==> src/rtl/led_pkg.sv <==
// led_pkg: scan states, default panel geometry and width helpers
// shared by the HUB75 scan sequencer and its BCM timer.
package led_pkg;

  typedef enum logic [2:0] {
    S_IDLE,
    S_PREFETCH,
    S_SHIFT,
    S_LATCH,
    S_DISPLAY,
    S_BLANK
  } scan_state_t;

  localparam int DEF_COLS   = 32;
  localparam int DEF_ROWS   = 16;
  localparam int DEF_PLANES = 4;

  // Never returns 0 so single-entry dimensions still get a 1-bit field.
  function automatic int width_of(input int n);
    return (n > 1) ? $clog2(n) : 1;
  endfunction

  localparam int ROW_W   = width_of(DEF_ROWS);
  localparam int COL_W   = width_of(DEF_COLS);
  localparam int PLANE_W = width_of(DEF_PLANES);

endpackage

==> src/rtl/led_bcm_timer.sv <==
// led_bcm_timer: loadable down-counter timing the DISPLAY and BLANK
// intervals; done is high on the last cycle of a loaded interval.
module led_bcm_timer #(
  parameter int W = 8
) (
  input  logic         clk,
  input  logic         rst_n,
  input  logic         load,
  input  logic [W-1:0] value,
  output logic [W-1:0] count,
  output logic         done
);

  always_ff @(posedge clk or negedge rst_n) begin
    if (!rst_n) begin
      count <= '0;
    end else if (load) begin
      count <= value;
    end else if (count != '0) begin
      count <= count - W'(1);
    end
  end

  assign done = (count == '0);

endmodule

==> src/rtl/led_scan_sequencer.sv <==
// led_scan_sequencer: HUB75 row scanner -- shift one bit-plane, latch,
// select the row, then hold OE for a BCM-weighted time.
module led_scan_sequencer
  import led_pkg::*;
#(
  parameter int COLS    = DEF_COLS,
  parameter int ROWS    = DEF_ROWS,
  parameter int PLANES  = DEF_PLANES,
  parameter int DIV     = 1,
  parameter int BASE_OE = 8,
  parameter int BLANK   = 2,
  localparam int RW = width_of(ROWS),
  localparam int CW = width_of(COLS),
  localparam int PW = width_of(PLANES)
) (
  input  logic          CLK_I,
  input  logic          RST_N_I,
  input  logic          EN_I,
  output logic [RW-1:0] ROW_O,
  output logic [CW-1:0] COL_O,
  output logic [PW-1:0] PLANE_O,
  input  logic [2:0]    RGB0_I,
  input  logic [2:0]    RGB1_I,
  output logic [2:0]    RGB0_O,
  output logic [2:0]    RGB1_O,
  output logic          CLK_O,
  output logic          LATCH_O,
  output logic          OE_N_O,
  output logic [RW-1:0] ROW_ADDR_O,
  output logic          FRAME_O
);

  localparam int DW   = width_of(DIV);
  localparam int DMAX = BASE_OE << (PLANES - 1);
  localparam int TMAX = (DMAX > BLANK) ? DMAX : BLANK;
  localparam int TW   = width_of(TMAX);

  localparam logic [DW-1:0] DIV_LAST = DW'(DIV - 1);
  localparam logic [DW-1:0] DIV_PRE  = DW'((DIV > 1) ? DIV - 2 : 0);

  scan_state_t   state;
  logic          hi;
  logic [DW-1:0] div_cnt;
  logic [CW-1:0] col;

  logic          t_load;
  logic [TW-1:0] t_value;
  logic [TW-1:0] t_count;
  logic          t_done;

  logic [31:0]   disp_cycles;
  logic          col_end_next;
  logic          wrap;
  logic          frame_next;

  assign disp_cycles = 32'(BASE_OE) << PLANE_O;

  // Next cycle is the last of the column: present the next fetch address.
  assign col_end_next = (state == S_SHIFT) &&
    ((DIV == 1) ? !hi : (hi && div_cnt == DIV_PRE));

  assign wrap = (PLANE_O == PW'(PLANES - 1)) &&
                (ROW_O == RW'(ROWS - 1));

  assign frame_next = wrap && (
    (state == S_DISPLAY && t_done && BLANK == 1) ||
    (state == S_BLANK && t_count == TW'(1)));

  always_comb begin
    t_load  = 1'b0;
    t_value = '0;
    if (state == S_LATCH) begin
      t_load  = 1'b1;
      t_value = TW'(disp_cycles - 32'd1);
    end else if (state == S_DISPLAY && t_done) begin
      t_load  = 1'b1;
      t_value = TW'(BLANK - 1);
    end
  end

  led_bcm_timer #(.W(TW)) u_timer (
    .clk   (CLK_I),
    .rst_n (RST_N_I),
    .load  (t_load),
    .value (t_value),
    .count (t_count),
    .done  (t_done)
  );

  always_ff @(posedge CLK_I or negedge RST_N_I) begin
    if (!RST_N_I) begin
      state      <= S_IDLE;
      hi         <= 1'b0;
      div_cnt    <= '0;
      col        <= '0;
      ROW_O      <= '0;
      COL_O      <= '0;
      PLANE_O    <= '0;
      RGB0_O     <= '0;
      RGB1_O     <= '0;
      CLK_O      <= 1'b0;
      LATCH_O    <= 1'b0;
      OE_N_O     <= 1'b1;
      ROW_ADDR_O <= '0;
      FRAME_O    <= 1'b0;
    end else begin
      LATCH_O <= 1'b0;
      FRAME_O <= frame_next;
      unique case (state)
        S_IDLE: begin
          if (EN_I) state <= S_PREFETCH;
        end
        S_PREFETCH: begin
          state   <= S_SHIFT;
          hi      <= 1'b0;
          div_cnt <= '0;
          col     <= '0;
        end
        S_SHIFT: begin
          if (!hi && div_cnt == '0) begin
            RGB0_O <= RGB0_I;
            RGB1_O <= RGB1_I;
          end
          if (col_end_next) COL_O <= COL_O + CW'(1);
          if (div_cnt == DIV_LAST) begin
            div_cnt <= '0;
            hi      <= !hi;
            CLK_O   <= !hi;
            if (hi) begin
              col <= col + CW'(1);
              if (col == CW'(COLS - 1)) begin
                state      <= S_LATCH;
                LATCH_O    <= 1'b1;
                ROW_ADDR_O <= ROW_O;
              end
            end
          end else begin
            div_cnt <= div_cnt + DW'(1);
          end
        end
        S_LATCH: begin
          state  <= S_DISPLAY;
          OE_N_O <= 1'b0;
        end
        S_DISPLAY: begin
          if (t_done) begin
            state  <= S_BLANK;
            OE_N_O <= 1'b1;
          end
        end
        S_BLANK: begin
          if (t_done) begin
            if (PLANE_O == PW'(PLANES - 1)) begin
              PLANE_O <= '0;
              ROW_O   <= (ROW_O == RW'(ROWS - 1)) ? '0 : ROW_O + RW'(1);
            end else begin
              PLANE_O <= PLANE_O + PW'(1);
            end
            state <= EN_I ? S_PREFETCH : S_IDLE;
          end
        end
        default: state <= S_IDLE;
      endcase
    end
  end

endmodule

==> config.mk <==
export PLATFORM = ihp-sg13g2
export DESIGN_NAME = led_scan_sequencer
export DESIGN_NICKNAME = d
export VERILOG_FILES = /design/src/rtl/led_pkg.sv /design/src/rtl/led_bcm_timer.sv /design/src/rtl/led_scan_sequencer.sv
export SDC_FILE = /design/constraint.sdc
export NUM_CORES = 1
export LEC_CHECK = 0
export BUFFER_PORTS_ARGS = -buffer_cell sg13g2_buf_1
export CORE_UTILIZATION = 45
export CTS_CLUSTER_SIZE = 5
export DETAILED_ROUTE_END_ITERATION = 8
export PLACE_DENSITY = 0.77
export SLEW_MARGIN = 30
export SYNTH_ARGS = -nofsm -noshare
export SYNTH_HDL_FRONTEND = slang
export SYNTH_SLANG_ARGS = --single-unit
export TNS_END_PERCENT = 5
==> constraint.sdc <==
create_clock -name CLK_I -period 1.87 [get_ports CLK_I]
set_clock_uncertainty 0.05 [all_clocks]
set_input_delay 0.2805 -clock CLK_I [delete_from_list [all_inputs] [get_ports CLK_I]]
set_output_delay 0.2805 -clock CLK_I [all_outputs]
set_load 0.01 [all_outputs]
======== Word-level counts from Yosys, hierarchy flattened ========
Index checks and enable logic that the tools add are counted.
storage, ports and cells
  register bits after elaboration ......... 41
  bits of input ports ..................... 9
  word-level logic and storage cells ...... 91
operators by class
  add/sub/neg operators ................... 7
  equality and inequality tests ........... 15
  shift-type cells ........................ 1
  multiplexer cells ....................... 29
  bitwise gates (word level) .............. 1
  reduce and logical (&&, ||, !) cells .... 23
operators with widths
  cell                                                                    number
  3-bit two-way mux                                                       6
  6-bit two-way mux                                                       3
  3-bit case mux with 6 select lines                                      1
  2-bit AND reduction                                                     6
  6-bit by 1-bit subtractor with 6-bit output (second input constant)     2
  1-bit two-way mux                                                       11
  5-bit by 1-bit adder with 5-bit output (second input constant)          2
  5-bit two-way mux                                                       2
  2-bit inequality test (second input constant)                           5
  5-bit case mux with 2 select lines                                      1
  3-bit by 2-bit equality test with 1-bit output (second input constant)  2
  3-bit equality test (second input constant)                             2
  6-bit by 1-bit equality test with 1-bit output (second input constant)  1
  1-bit logical AND                                                       6
  6-bit logical NOT                                                       1
  1-bit case mux with 2 select lines                                      3
  3-bit AND reduction                                                     2
  6-bit AND reduction                                                     1
  2-bit nonzero test                                                      3
  6-bit nonzero test                                                      1
  4-bit by 2-bit left shift with 6-bit output (first input constant)      1
  5-bit equality test (second input constant)                             1
  4-bit by 1-bit adder with 4-bit output (second input constant)          1
  4-bit equality test (second input constant)                             1
  other kinds (11)                                                        11

======== Depth between registers and ports, before layout ========
Gate-level depths: netlist of the first run.
  depth after elaboration ................. 5
  depth in mapped cells ................... 6

======== By module ========
Synthesis of the first run repeated with hierarchy kept, for this count alone.
second synthesis, totals
  cell total of the unflattened synthesis .. 184
  area total of the unflattened synthesis .. 3479.9 um^2
by module, submodules not included
  module              times used  cells an instance  area an instance (um^2)  seq. area each (um^2)
  led_scan_sequencer  1           151                2895.7                   1665.6
  led_bcm_timer       1           33                 584.2                    293.9

======== Worst setup path after synthesis of the first run ========
No wires, ideal clock.
  kind .................................... reg2reg
  start ................................... reg hi
  end ..................................... reg ROW_ADDR_O[0]
  arrival time ............................ 0.904 ns
  required time ........................... 1.702 ns
  path slack .............................. 0.798 ns
  cell stages (with the launch flop) ...... 5
  buffers on the path ..................... 0
  path through ............................ dfrbpq_1 nand4_1 nor3_2 nand3_1 mux2_1
on the way
  longest elaborated chain between the ends .. 1
RTL lines
  what                                  RTL line                   source
  from (decl)                           led_scan_sequencer.sv:42   logic hi;
  from (signal assigned)                led_scan_sequencer.sv:127  hi <= !hi;
  4-bit AND reduction (no source line)  n/a
  to (signal assigned)                  led_scan_sequencer.sv:104  ROW_ADDR_O <= '0;
  to (signal assigned)                  led_scan_sequencer.sv:134  ROW_ADDR_O <= ROW_O;
  to (decl)                             led_scan_sequencer.sv:29   output logic [RW-1:0] ROW_ADDR_O,
Every way passes these cells.
A chain may end at the register's enable or synchronous reset.

======== Worst setup path in the final report of the first run ========
  start ................................... reg state[1]
  end ..................................... reg COL_O[4]
on the way
  longest elaborated chain between the ends .. 3
RTL lines
  what                                              RTL line                                             source
  from (decl)                                       led_scan_sequencer.sv:41                             scan_state_t state;
  from (signal assigned)                            led_scan_sequencer.sv:159                            state <= EN_I ? S_PREFETCH : S_IDLE;
  3-bit by 2-bit equality test with 1-bit output *  led_scan_sequencer.sv:59, led_scan_sequencer.sv:109
  1-bit logical AND                                 led_scan_sequencer.sv:59                             assign col_end_next = (state == S_SHIFT) &&
  2-bit AND reduction (no source line) *            n/a
  to (signal assigned)                              led_scan_sequencer.sv:124                            if (col_end_next) COL_O <= COL_O + CW'(1);
  to (decl)                                         led_scan_sequencer.sv:20                             output logic [CW-1:0] COL_O,
Every way passes the cells marked *; elsewhere a longest branch is shown, timed or not.

==> results.toml, run 1 <==
[status]
outcome = "completed"

[clock_network]
tritoncts = "built"
cts_hold_buffers = 0
clock_sinks = 40
clk_latency_ns = 0.22
postCtsResizedCells = 0
numCtsBuffers = 9
cts.htree.levels = 3
ctsLongestPathBuffers = 2
cts_setup_buffers = 0
cts.reportedPaths.clkPinSlew_ns = 0.04
cts-root-buf = "sg13g2_buf_4"

[routing]
metal3_wirelength_mm = 2.133
metal2_length_mm = 2.667
wire_per_inst_um = 24.62
drtPass1Iterations = 4
post_drt_via_cell_ratio = 6.455
drtAntennaViolNets = 0
vias = 1304
detail_route.drc_violations = 0
drt-total-wl_mm = 4.973
drt-initial-drc-count = 112
route.metal4.wl_um = 146

[power]
power.share.sequential = 0.638
report.power.total_w = 0.002593
p_clk_frac = 0.135
net-switching-power_w = 0.0006455
share_comb_of_total_power = 0.227
netSwitchingFraction = 0.2489
power-per-cell-area_mw_per_mm2 = 720.7
power.internal_w = 0.001947
vdd_ir_drop_max_v = 0.004129
cellLeakagePower_nw = 227.5

[sta]
layout_setup_ws_ns = 0.5897
fin_crit_sh = 0.6847
final_hold_viol_count = 0
finalWorstPathRequiredPeriod_ns = 1.280
finalSetupViolCount = 0
max_slew.worst_pin.slew_ns = 0.2387
fmax_mhz = 781.1
maxSlewHeadroom = 0.9048
drv_slew = 0
setup_tns_ns = 0
grt_setup_unrepaired = "false"
number_of_max_fanout_violations_in_the_final_report = 0

[worst_setup_path]
critical_path.max_fanout = 8
sum_of_buffers_and_inverters_on_the_critical_path = 1
arrival_ns = 1.33
reg2reg_to = "COL_O[4]$_DFFE_PN0P_"
critPathLaunchType = "flop"
crit_path_cell_trace = "nand2b_2 > nor3_2 > buf_1 > nand4_1 > xnor2_1"
worstPathRequired_ns = 1.92
timing.critical_path.to_type = "flop"
worstSetupPathType = "reg2reg"
timing.critical_path.max_delay_family = "simple AND/OR/NAND/NOR gates"
slowest_cell_on_the_critical_path = "sg13g2_dfrbpq_1"
r2r_cells = 5
worst_path_largest_cell_delay_ns = 0.27
rrSetupSlack_ns = 0.59
crit-reg2reg-launch = "state[1]$_DFFE_PN0P_"

[final_layout]
postLayoutCellArea_sq_mm = 0.003598
finalNetCount = 213
fraction_of_layout_instances_using_a_drive_strength_above_1 = 0.05941
seqCellArea_sq_mm = 0.001960
multi_input_area_sq_mm = 0.001174
areaGrowthSynthToFinish_pct = 11.53
antenna_cells_inserted = 0
fillCellCount = 392

[floorplanning]
placeableCoreArea_sq_mm = 0.006985
die_footprint_sq_mm = 0.01432
width_of_the_die_um = 119.7
die_boundary_height_um = 119.7
floorplan.initialDensity = 0.4618
io-pin-count = 34
num_tap_cells = 0
fp-row-count = 22

[yosys]
synth.most_common_cell = "sg13g2_dfrbpq_1"
synthTopCellsByArea = "sg13g2_dfrbpq_1 61%, sg13g2_mux2_1 6.7%, sg13g2_xnor2_1 3.6%"
synthCells = 158
post_synth_instance_area_sq_mm = 0.003226
synth_largest_type_area_fraction = 0.6074
synth_ff_type = "sg13g2_dfrbpq_1"
post_synth_num_cell_types = 27
mappedNetlistNets = 167
synth.yosys.warnings = 1
synth-seq-cells = 40
synth.avg_cell_area_sq_um = 20.42
synth_seq_area_share = 0.6074
synth_top_cells_by_count = "40 x sg13g2_dfrbpq_1, 12 x sg13g2_mux2_1, 11 x sg13g2_nand2_1, 11 x sg13g2_o21ai_1"
synth.largest_area_cell = "sg13g2_dfrbpq_1"

[hold_path]
hold-path-cell-count = 2
hold_path.class = "in2reg"
hold_path.startpoint = "RGB0_I[0]"
hold_end = "RGB0_O[0]$_DFFE_PN0P_"

[grt]
globalRoute.totalOverflow = 0
global_route_wire_length_before_repair_mm = 7.898
first_global_vias = 1252
grt_antenna_before_repair = 0
grt.total_usage = 0.05029
pin_count_of_the_biggest_net_entering_global_routing = 9

[place]
portBuffers = 33
placedInstanceArea_sq_mm = 0.003467
placement_setup_slack_ns = 0.5978
dp_hpwl_mm = 3.837
gp_routability_congestion = 0.4481

[run]
cap_violations = 0
## metal layers
| metal | up-vias | track usage | part of all wire |
|---|---|---|---|
| Metal1 | 678 | - | - |
| Metal3 | 44 | 0.07525 | 0.43 |
| Metal2 | 580 | 0.1329 | 0.54 |
| Metal4 | 2 | 0 | 0.029 |
| Metal5 | - | 0 | 0.0048 |
## placed cells by master, fill, tap and decap left out, drive strengths merged
master	instances
buf	49
dfrbpq	40
mux2	12
nand2	11
o21ai	11
inv	8
xnor2	8
nor3	8
nor2	7
a21oi	7
nand3	6
nand4	5
xor2	5
nor4	4
or4	3
nor2b	3
and2	3
or2	3
a22oi	3
a21o	2
nand2b	2
and3	1
a221oi	1
## cell type report
type	count	share of cell area
Timing Repair Buffer	40	0.08069
Inverter	8	0.01210
Clock buffer	9	0.03631
Multi-Input combinational cell	105	0.3263
Sequential cell	40	0.5446
## cell families after synthesis
logic type,after synthesis,share of synthesized area
compound gates,24,0.07308
xor+xnor,13,0.05849
buf+inv,13,0.02868
flops,40,0.6074
mux,12,0.06749
simple gates,56,0.1648
## power groups by stage
stage | clock [W] | combinational [W] | sequential [W]
5_1_grt | 0.000397 | 0.000657 | 0.00168
3_3_place_gp | 0 | 0.000581 | 0.00166
6_report | 0.000351 | 0.000589 | 0.00165
4_1_cts | 0.000362 | 0.000592 | 0.00166
2_1_floorplan | 0 | 0.000429 | 0.00164
3_5_place_dp | 0 | 0.000590 | 0.00167
## worst reg2reg max path, stage by stage (launching register included)
cell	delay (ns)
sg13g2_dfrbpq_1	0.27
sg13g2_nand2b_2	0.13
sg13g2_nor3_2	0.19
sg13g2_buf_1	0.24
sg13g2_nand4_1	0.16
sg13g2_xnor2_1	0.11
## per-stage QoR
step / instances / hold slack [ns] / util
2_1_floorplan: 158 / 0.1964 / -
3_3_place_gp: 193 / 0.2190 / 0.4964
3_5_place_dp: 193 / 0.2250 / 0.4964
4_1_cts: 202 / 0.1904 / 0.5151
5_1_grt: 202 / 0.1809 / 0.5151
6_report: 202 / 0.2009 / 0.5151
## flip-flops by register name (all words and copies together), names as in the netlist
signal	count
RGB1_O	3
RGB0_O	3
col	5
ROW_ADDR_O	4
CLK_O	1
ROW_O	4
FRAME_O	1
COL_O	5
u_timer.count	6
hi	1
PLANE_O	2
OE_N_O	1
LATCH_O	1
state	3
## how the worst max path moves through the flow
| stage | start | endpoint | slack [ns] | cells past startpoint |
|---|---|---|---|---|
| floorplan | hi$_DFFE_PN0P_ | ROW_ADDR_O[0]$_DFFE_PN0P_ | 0.80 | 4 |
| global placement | state[1]$_DFFE_PN0P_ | COL_O[4]$_DFFE_PN0P_ | 0.63 | 5 |
| detailed placement | state[1]$_DFFE_PN0P_ | COL_O[4]$_DFFE_PN0P_ | 0.60 | 5 |
| CTS | state[1]$_DFFE_PN0P_ | COL_O[4]$_DFFE_PN0P_ | 0.59 | 5 |
| global route | state[1]$_DFFE_PN0P_ | COL_O[4]$_DFFE_PN0P_ | 0.49 | 5 |
| finish | state[1]$_DFFE_PN0P_ | COL_O[4]$_DFFE_PN0P_ | 0.59 | 5 |
(Power assumes the default switching activity.)
==> inputs of run 2 (changes only) <==
--- a/config.mk
+++ b/config.mk
@@ -5,11 +5,12 @@
 export SDC_FILE = /design/constraint.sdc
 export NUM_CORES = 1
 export LEC_CHECK = 0
+export ABC_AREA = 1
 export BUFFER_PORTS_ARGS = -buffer_cell sg13g2_buf_1
 export CORE_UTILIZATION = 45
 export CTS_CLUSTER_SIZE = 5
 export DETAILED_ROUTE_END_ITERATION = 8
-export PLACE_DENSITY = 0.77
+export PLACE_DENSITY = 0.8
 export SLEW_MARGIN = 30
 export SYNTH_ARGS = -nofsm -noshare
 export SYNTH_HDL_FRONTEND = slang
==> constraint.sdc (replaced) <==
create_clock -name CLK_I -period 1.13 [get_ports CLK_I]
set_clock_uncertainty 0.05 [all_clocks]
set_input_delay 0.1695 -clock CLK_I [delete_from_list [all_inputs] [get_ports CLK_I]]
set_output_delay 0.1695 -clock CLK_I [all_outputs]
set_load 0.01 [all_outputs]
==> run 2 against run 1 <==
Effect of this change:
- worst setup slack worse by 0.55 ns
- sequential power up 67%
- total power up 73%
- first-iteration DRC count up 13%
- hold slack worse by 0.12 ns
- combinational power up 95%
- critical path type unchanged
==> results.toml, run 2 <==
[worst_setup_path]
worstPathRequired_ns = 1.17
r2r_cells = 6
crit_end = "ROW_O[0]$_DFFE_PN0P_"
cp-startpoint = "u_timer.count[0]$_DFFE_PN0P_"
reg2reg_to = "ROW_O[0]$_DFFE_PN0P_"
worstSetupPathType = "reg2reg"
timing.critical_path.to_type = "flop"
crit-reg2reg-launch = "u_timer.count[0]$_DFFE_PN0P_"
rrSetupSlack_ns = 0.04
critPathLaunchType = "flop"
critical_path.max_fanout = 8
arrival_ns = 1.13

[power]
vdd_ir_drop_max_v = 0.006819
report.power.total_w = 0.004494
cellLeakagePower_nw = 214.9
power-per-cell-area_mw_per_mm2 = 1146

[grt]
globalRoute.totalOverflow = 0
first_global_vias = 1457
grt.total_usage = 0.05451
grt_antenna_before_repair = 0
pin_count_of_the_biggest_net_entering_global_routing = 9
global_route_wire_length_before_repair_mm = 8.762

[yosys]
post_synth_num_cell_types = 23
synthTopCellsByArea = "sg13g2_dfrbpq_1 59%, sg13g2_nand2_1 7.3%, sg13g2_a21oi_1 4.4%"
synth.yosys.warnings = 1
synth_largest_type_area_fraction = 0.5937
mappedNetlistNets = 200
synth-seq-cells = 40
synth_ff_type = "sg13g2_dfrbpq_1"
synth_seq_area_share = 0.5937
synth.avg_cell_area_sq_um = 17.28
synth.most_common_cell = "sg13g2_dfrbpq_1"
synth.largest_area_cell = "sg13g2_dfrbpq_1"
synthCells = 191
post_synth_instance_area_sq_mm = 0.003300
synth_top_cells_by_count = "40 x sg13g2_dfrbpq_1, 33 x sg13g2_nand2_1, 25 x sg13g2_inv_1"

[final_layout]
fraction_of_layout_instances_using_a_drive_strength_above_1 = 0.1417
antenna_cells_inserted = 0
largestRegisters = "u_timer.count x6, COL_O x5, col x5"
finalNetCount = 265
registers.top_by_ff_count = "u_timer.count"
fin_cells = 254
fillCellCount = 388
largest_register_ffs = 6
areaGrowthSynthToFinish_pct = 18.86
layout_commonest_cell = "sg13g2_buf_1"
most-common-layout-cells = "47 x sg13g2_buf_1, 37 x sg13g2_dfrbpq_1, 31 x sg13g2_nand2_1"

[sta]
fin_crit_sh = 0.9647
drv_slew = 0
finalSetupViolCount = 0
grt_setup_unrepaired = "true"
final_hold_viol_count = 0
fmax_mhz = 917.3
max_slew.worst_pin.slew_ns = 0.2462
finalWorstPathRequiredPeriod_ns = 1.090
maxSlewHeadroom = 0.9018
number_of_max_fanout_violations_in_the_final_report = 0
setup_tns_ns = 0

[routing]
drt-total-wl_mm = 5.668
drt-initial-drc-count = 126
drtPass1Iterations = 4
post_drt_via_cell_ratio = 5.878
wire_per_inst_um = 22.31
vias = 1493
drtAntennaViolNets = 0
detail_route.drc_violations = 0

[clock_network]
numCtsBuffers = 9
cts.htree.levels = 3
cts-root-buf = "sg13g2_buf_4"
clk_latency_ns = 0.22
ctsLongestPathBuffers = 2
clock_sinks = 40
cts.reportedPaths.clkPinSlew_ns = 0.04
tritoncts = "built"

[place]
portBuffers = 33
placed_cells = 237
dp_hpwl_mm = 4.088
gp_routability_congestion = 0.4585

[floorplanning]
width_of_the_die_um = 120.6
fp-row-count = 22
die_boundary_height_um = 120.6
placeableCoreArea_sq_mm = 0.007065
io-pin-count = 34
floorplan.initialDensity = 0.4671
num_tap_cells = 0
die_footprint_sq_mm = 0.01455

[run]
cap_violations = 0

[hold_path]
hold_path.class = "in2reg"
hold_path.startpoint = "RGB0_I[1]"

[status]
outcome = "completed"
==> run 2: cell types whose count changed after synthesis, sizes merged, moves of 4 or more <==
cell	before	now
mux2	12	6
inv	8	26
nor2	7	16
nand2	11	34
nand4	5	1
nand3	6	15
a21oi	7	16
xor2	5	1
==> run 2: routing by layer <==
layer | share of wire | GRT usage | vias to the layer above | wire (um)
Metal1 | - | - | 781 | -
Metal2 | 0.56 | 0.1415 | 655 | 3189
Metal3 | 0.39 | 0.08241 | 57 | 2223
Metal4 | 0.045 | 0.001313 | 0 | 255
Metal5 | 0 | 0 | - | 0
==> run 2: worst max-delay path, stage by stage, from the launching register on <==
cell,delay [ns]
sg13g2_dfrbpq_2,0.20
sg13g2_nor2_2,0.10
sg13g2_nand3_1,0.14
sg13g2_nor2_2,0.10
sg13g2_nand2_2,0.08
sg13g2_nor2_2,0.17
sg13g2_xnor2_1,0.13
==> run 2: per-stage QoR <==
step	setup slack, ns	hold WS (ns)	cell area [sq um]	utilization
2_1_floorplan	0.09620	0.2142	3300	-
3_3_place_gp	0.04097	0.2225	3696	0.5231
3_5_place_dp	0.02517	0.2264	3696	0.5231
4_1_cts	0.04788	0.07430	3841	0.5437
5_1_grt	-0.06223	0.05920	3923	0.5552
6_report	0.03987	0.08324	3923	0.5552
==> run 2: cell families after synthesis <==
family / after synthesis / synth area share
DFF: 40 / 0.5937
buffers and inverters: 28 / 0.04838
xor gates and xnor gates: 8 / 0.03518
muxes: 6 / 0.03299
and+or+nand+nor: 78 / 0.2023
AOI/OAI and AO/OA: 31 / 0.08741
==> run 2: worst min-delay path by stage <==
stage | depth (start not counted) | slack [ns] | endpoint
floorplan | 1 | 0.21 | FRAME_O$_DFF_PN0_
global placement | 1 | 0.22 | COL_O[4]$_DFFE_PN0P_
detailed placement | 1 | 0.23 | COL_O[4]$_DFFE_PN0P_
CTS | 2 | 0.07 | RGB0_O[1]$_DFFE_PN0P_
global route | 2 | 0.06 | RGB0_O[1]$_DFFE_PN0P_
finish | 2 | 0.08 | RGB0_O[1]$_DFFE_PN0P_
==> run 2: power breakdown <==
| part | internal, W | switching [W] | total, W |
|---|---|---|---|
| registers | 0.00253 | 0.000217 | 0.00275 |
| clock network | 0.000292 | 0.000300 | 0.000592 |
| logic | 0.000507 | 0.000645 | 0.00115 |
==> run 2: repair_timing <==
item / in CTS / in global routing
endpoints found under the setup margin: 2 / 16
pin swaps: 1 / 4
setup buffers: 1 / 7
resized for setup: 0 / 10
hold buffers: 0 / 0
==> run 2: area by class of cell <==
| class | count | area, sq um | area share |
|---|---|---|---|
| Sequential cell | 40 | 1965 | 0.5009 |
| Multi-Input combinational cell | 123 | 1203 | 0.3067 |
| Timing Repair Buffer | 56 | 479.0 | 0.1221 |
| Inverter | 26 | 145.2 | 0.03700 |
| Clock buffer | 9 | 130.6 | 0.03330 |
==> inputs of run 3 (changes only) <==
--- a/config.mk
+++ b/config.mk
@@ -10,7 +10,7 @@
 export CORE_UTILIZATION = 45
 export CTS_CLUSTER_SIZE = 5
 export DETAILED_ROUTE_END_ITERATION = 8
-export PLACE_DENSITY = 0.8
+export PLACE_DENSITY_LB_ADDON = 0.25
 export SLEW_MARGIN = 30
 export SYNTH_ARGS = -nofsm -noshare
 export SYNTH_HDL_FRONTEND = slang
==> constraint.sdc (replaced) <==
create_clock -name CLK_I -period 1.15 [get_ports CLK_I]
set_clock_uncertainty 0.05 [all_clocks]
set_input_delay 0.1725 -clock CLK_I [delete_from_list [all_inputs] [get_ports CLK_I]]
set_output_delay 0.1725 -clock CLK_I [all_outputs]
set_load 0.01 [all_outputs]
==> run 3 against run 2 <==
Effect of this change:
- clock-buffer cell count unchanged
- core utilization decreased by 1.2 points
- sequential power down 2%
- first-iteration DRC count is 66% lower
- critical path depth rose by 1
- wire length down 11%
- combinational power decreased by 8%
- global-route usage decreased by 0.26 points
- fmax is 1.5% higher
- hold slack improved by 0.0056 ns
- flip-flop and latch count did not move
- critical endpoint is now u_timer.count[2]$_DFFE_PN0P_
==> results.toml, run 3 (synthesis results as in run 2) <==
[sta]
final_hold_viol_count = 0
finalSetupViolCount = 0
maxSlewHeadroom = 0.9180
max_slew.worst_pin.slew_ns = 0.2057
finalWorstPathRequiredPeriod_ns = 1.074
fin_crit_sh = 0.9337
grt_setup_unrepaired = "true"
fmax_mhz = 931.3
number_of_max_fanout_violations_in_the_final_report = 0
drv_slew = 0
setup_tns_ns = 0

[worst_setup_path]
arrival_ns = 1.13
critPathLaunchType = "flop"
worstPathRequired_ns = 1.20
worst_path_largest_cell_delay_ns = 0.22
crit_top_cell = "sg13g2_nor2_1"
sum_of_buffers_and_inverters_on_the_critical_path = 2
slowest_cell_on_the_critical_path = "sg13g2_dfrbpq_1"
critical_path.max_fanout = 6
timing.critical_path.max_delay_family = "simple AND/OR/NAND/NOR gates"
crit_path_cell_trace = "nor2_1 > inv_1 > nor2_1 > nand3_1 > buf_4 > o21ai_1 > a21oi_1"
timing.critical_path.to_type = "flop"
worstSetupPathType = "reg2reg"

[hold_path]
hold_path.class = "in2reg"

[floorplanning]
width_of_the_die_um = 120.6
floorplan.initialDensity = 0.4671
die_boundary_height_um = 120.6
io-pin-count = 34
fp-row-count = 22
num_tap_cells = 0
placeableCoreArea_sq_mm = 0.007065
die_footprint_sq_mm = 0.01455

[power]
vdd_ir_drop_max_v = 0.006592
power-per-cell-area_mw_per_mm2 = 1126
report.power.total_w = 0.004319
cellLeakagePower_nw = 218.6

[final_layout]
areaGrowthSynthToFinish_pct = 16.27
finalNetCount = 259
postLayoutCellArea_sq_mm = 0.003837
fin_cells = 248
registers.top_by_ff_count = "u_timer.count"
layout_commonest_cell = "sg13g2_buf_1"
largestRegisters = "u_timer.count x6, COL_O x5, col x5"
finalCoreUtilization = 0.5431
most-common-layout-cells = "45 x sg13g2_buf_1, 38 x sg13g2_dfrbpq_1, 33 x sg13g2_nand2_1"
fraction_of_layout_instances_using_a_drive_strength_above_1 = 0.1048
antenna_cells_inserted = 0
fillCellCount = 399
largest_register_ffs = 6

[grt]
global_route_wire_length_before_repair_mm = 8.287
grt.total_usage = 0.05194
grt_antenna_before_repair = 0
globalRoute.totalOverflow = 0
pin_count_of_the_biggest_net_entering_global_routing = 9
first_global_vias = 1398

[place]
gp_routability_congestion = 0.4831
portBuffers = 33
dp_hpwl_mm = 4.093
placed_cells = 238
placedInstanceArea_sq_mm = 0.003680

[routing]
vias = 1359
post_drt_via_cell_ratio = 5.480
drt-total-wl_mm = 5.066
drtPass1Iterations = 4
drt-initial-drc-count = 43
detail_route.drc_violations = 0
drtAntennaViolNets = 0
wire_per_inst_um = 20.43
metal3_wirelength_mm = 2.236
route.metal4.wl_um = 87
metal2_length_mm = 2.742

[clock_network]
clock_sinks = 40
clk_latency_ns = 0.22
numCtsBuffers = 9
ctsLongestPathBuffers = 2
tritoncts = "built"
cts.htree.levels = 3
cts.reportedPaths.clkPinSlew_ns = 0.04
cts-root-buf = "sg13g2_buf_4"

[run]
cap_violations = 0

[status]
outcome = "completed"
==> run 3: final timing paths <==
check | startpoint | endpoint | slack (ns) | cells after the start
worst max-delay path | state[0]$_DFFE_PN0P_ | u_timer.count[2]$_DFFE_PN0P_ | 0.08 | 7
worst min-delay path | RGB1_I[2] | RGB1_O[2]$_DFFE_PN0P_ | 0.09 | 2
worst max register to register | state[0]$_DFFE_PN0P_ | u_timer.count[2]$_DFFE_PN0P_ | 0.08 | 7
worst min register to register | COL_O[4]$_DFFE_PN0P_ | COL_O[4]$_DFFE_PN0P_ | 0.23 | 1
max in group asynchronous | RST_N_I | ROW_O[3]$_DFFE_PN0P_ | 0.55 | 2
min in group asynchronous | RST_N_I | u_timer.count[4]$_DFFE_PN0P_ | 0.22 | 1
==> run 3: report_power, final <==
part           switching [W]  internal (W)
logic               0.000593      0.000471
clock network       0.000282      0.000286
registers           0.000201       0.00249
==> run 3: what timing repair did <==
action | in CTS | in global routing
endpoints found under the hold margin | 0 | 0
setup endpoints to repair | 0 | 17
gates resized for setup | 0 | 4
setup buffers | 0 | 1
hold buffers | 0 | 0
==> run 3: per-stage QoR <==
stage | hold WS, ns | setup WS, ns
2_1_floorplan | 0.2142 | 0.1162
3_3_place_gp | 0.2192 | 0.05028
3_5_place_dp | 0.2240 | 0.02011
4_1_cts | 0.07817 | 0.01270
5_1_grt | 0.06199 | -0.01447
6_report | 0.08881 | 0.07621
==> run 3: area by class of cell <==
type | instances | area (sq um) | area share
sequential | 40 | 1963 | 0.5116
multi-input combinational | 123 | 1188 | 0.3097
timing repair buffer | 50 | 411.9 | 0.1073
inverter | 26 | 143.3 | 0.03735
clock buffer | 9 | 130.6 | 0.03404
==> run 3: metal layers <==
metal   track usage  up-vias  part of all wire
Metal1            -      769                 -
Metal2       0.1271      567              0.54
Metal3      0.08467       23              0.44
Metal4    0.0009849        0             0.017
Metal5            0        -                 0
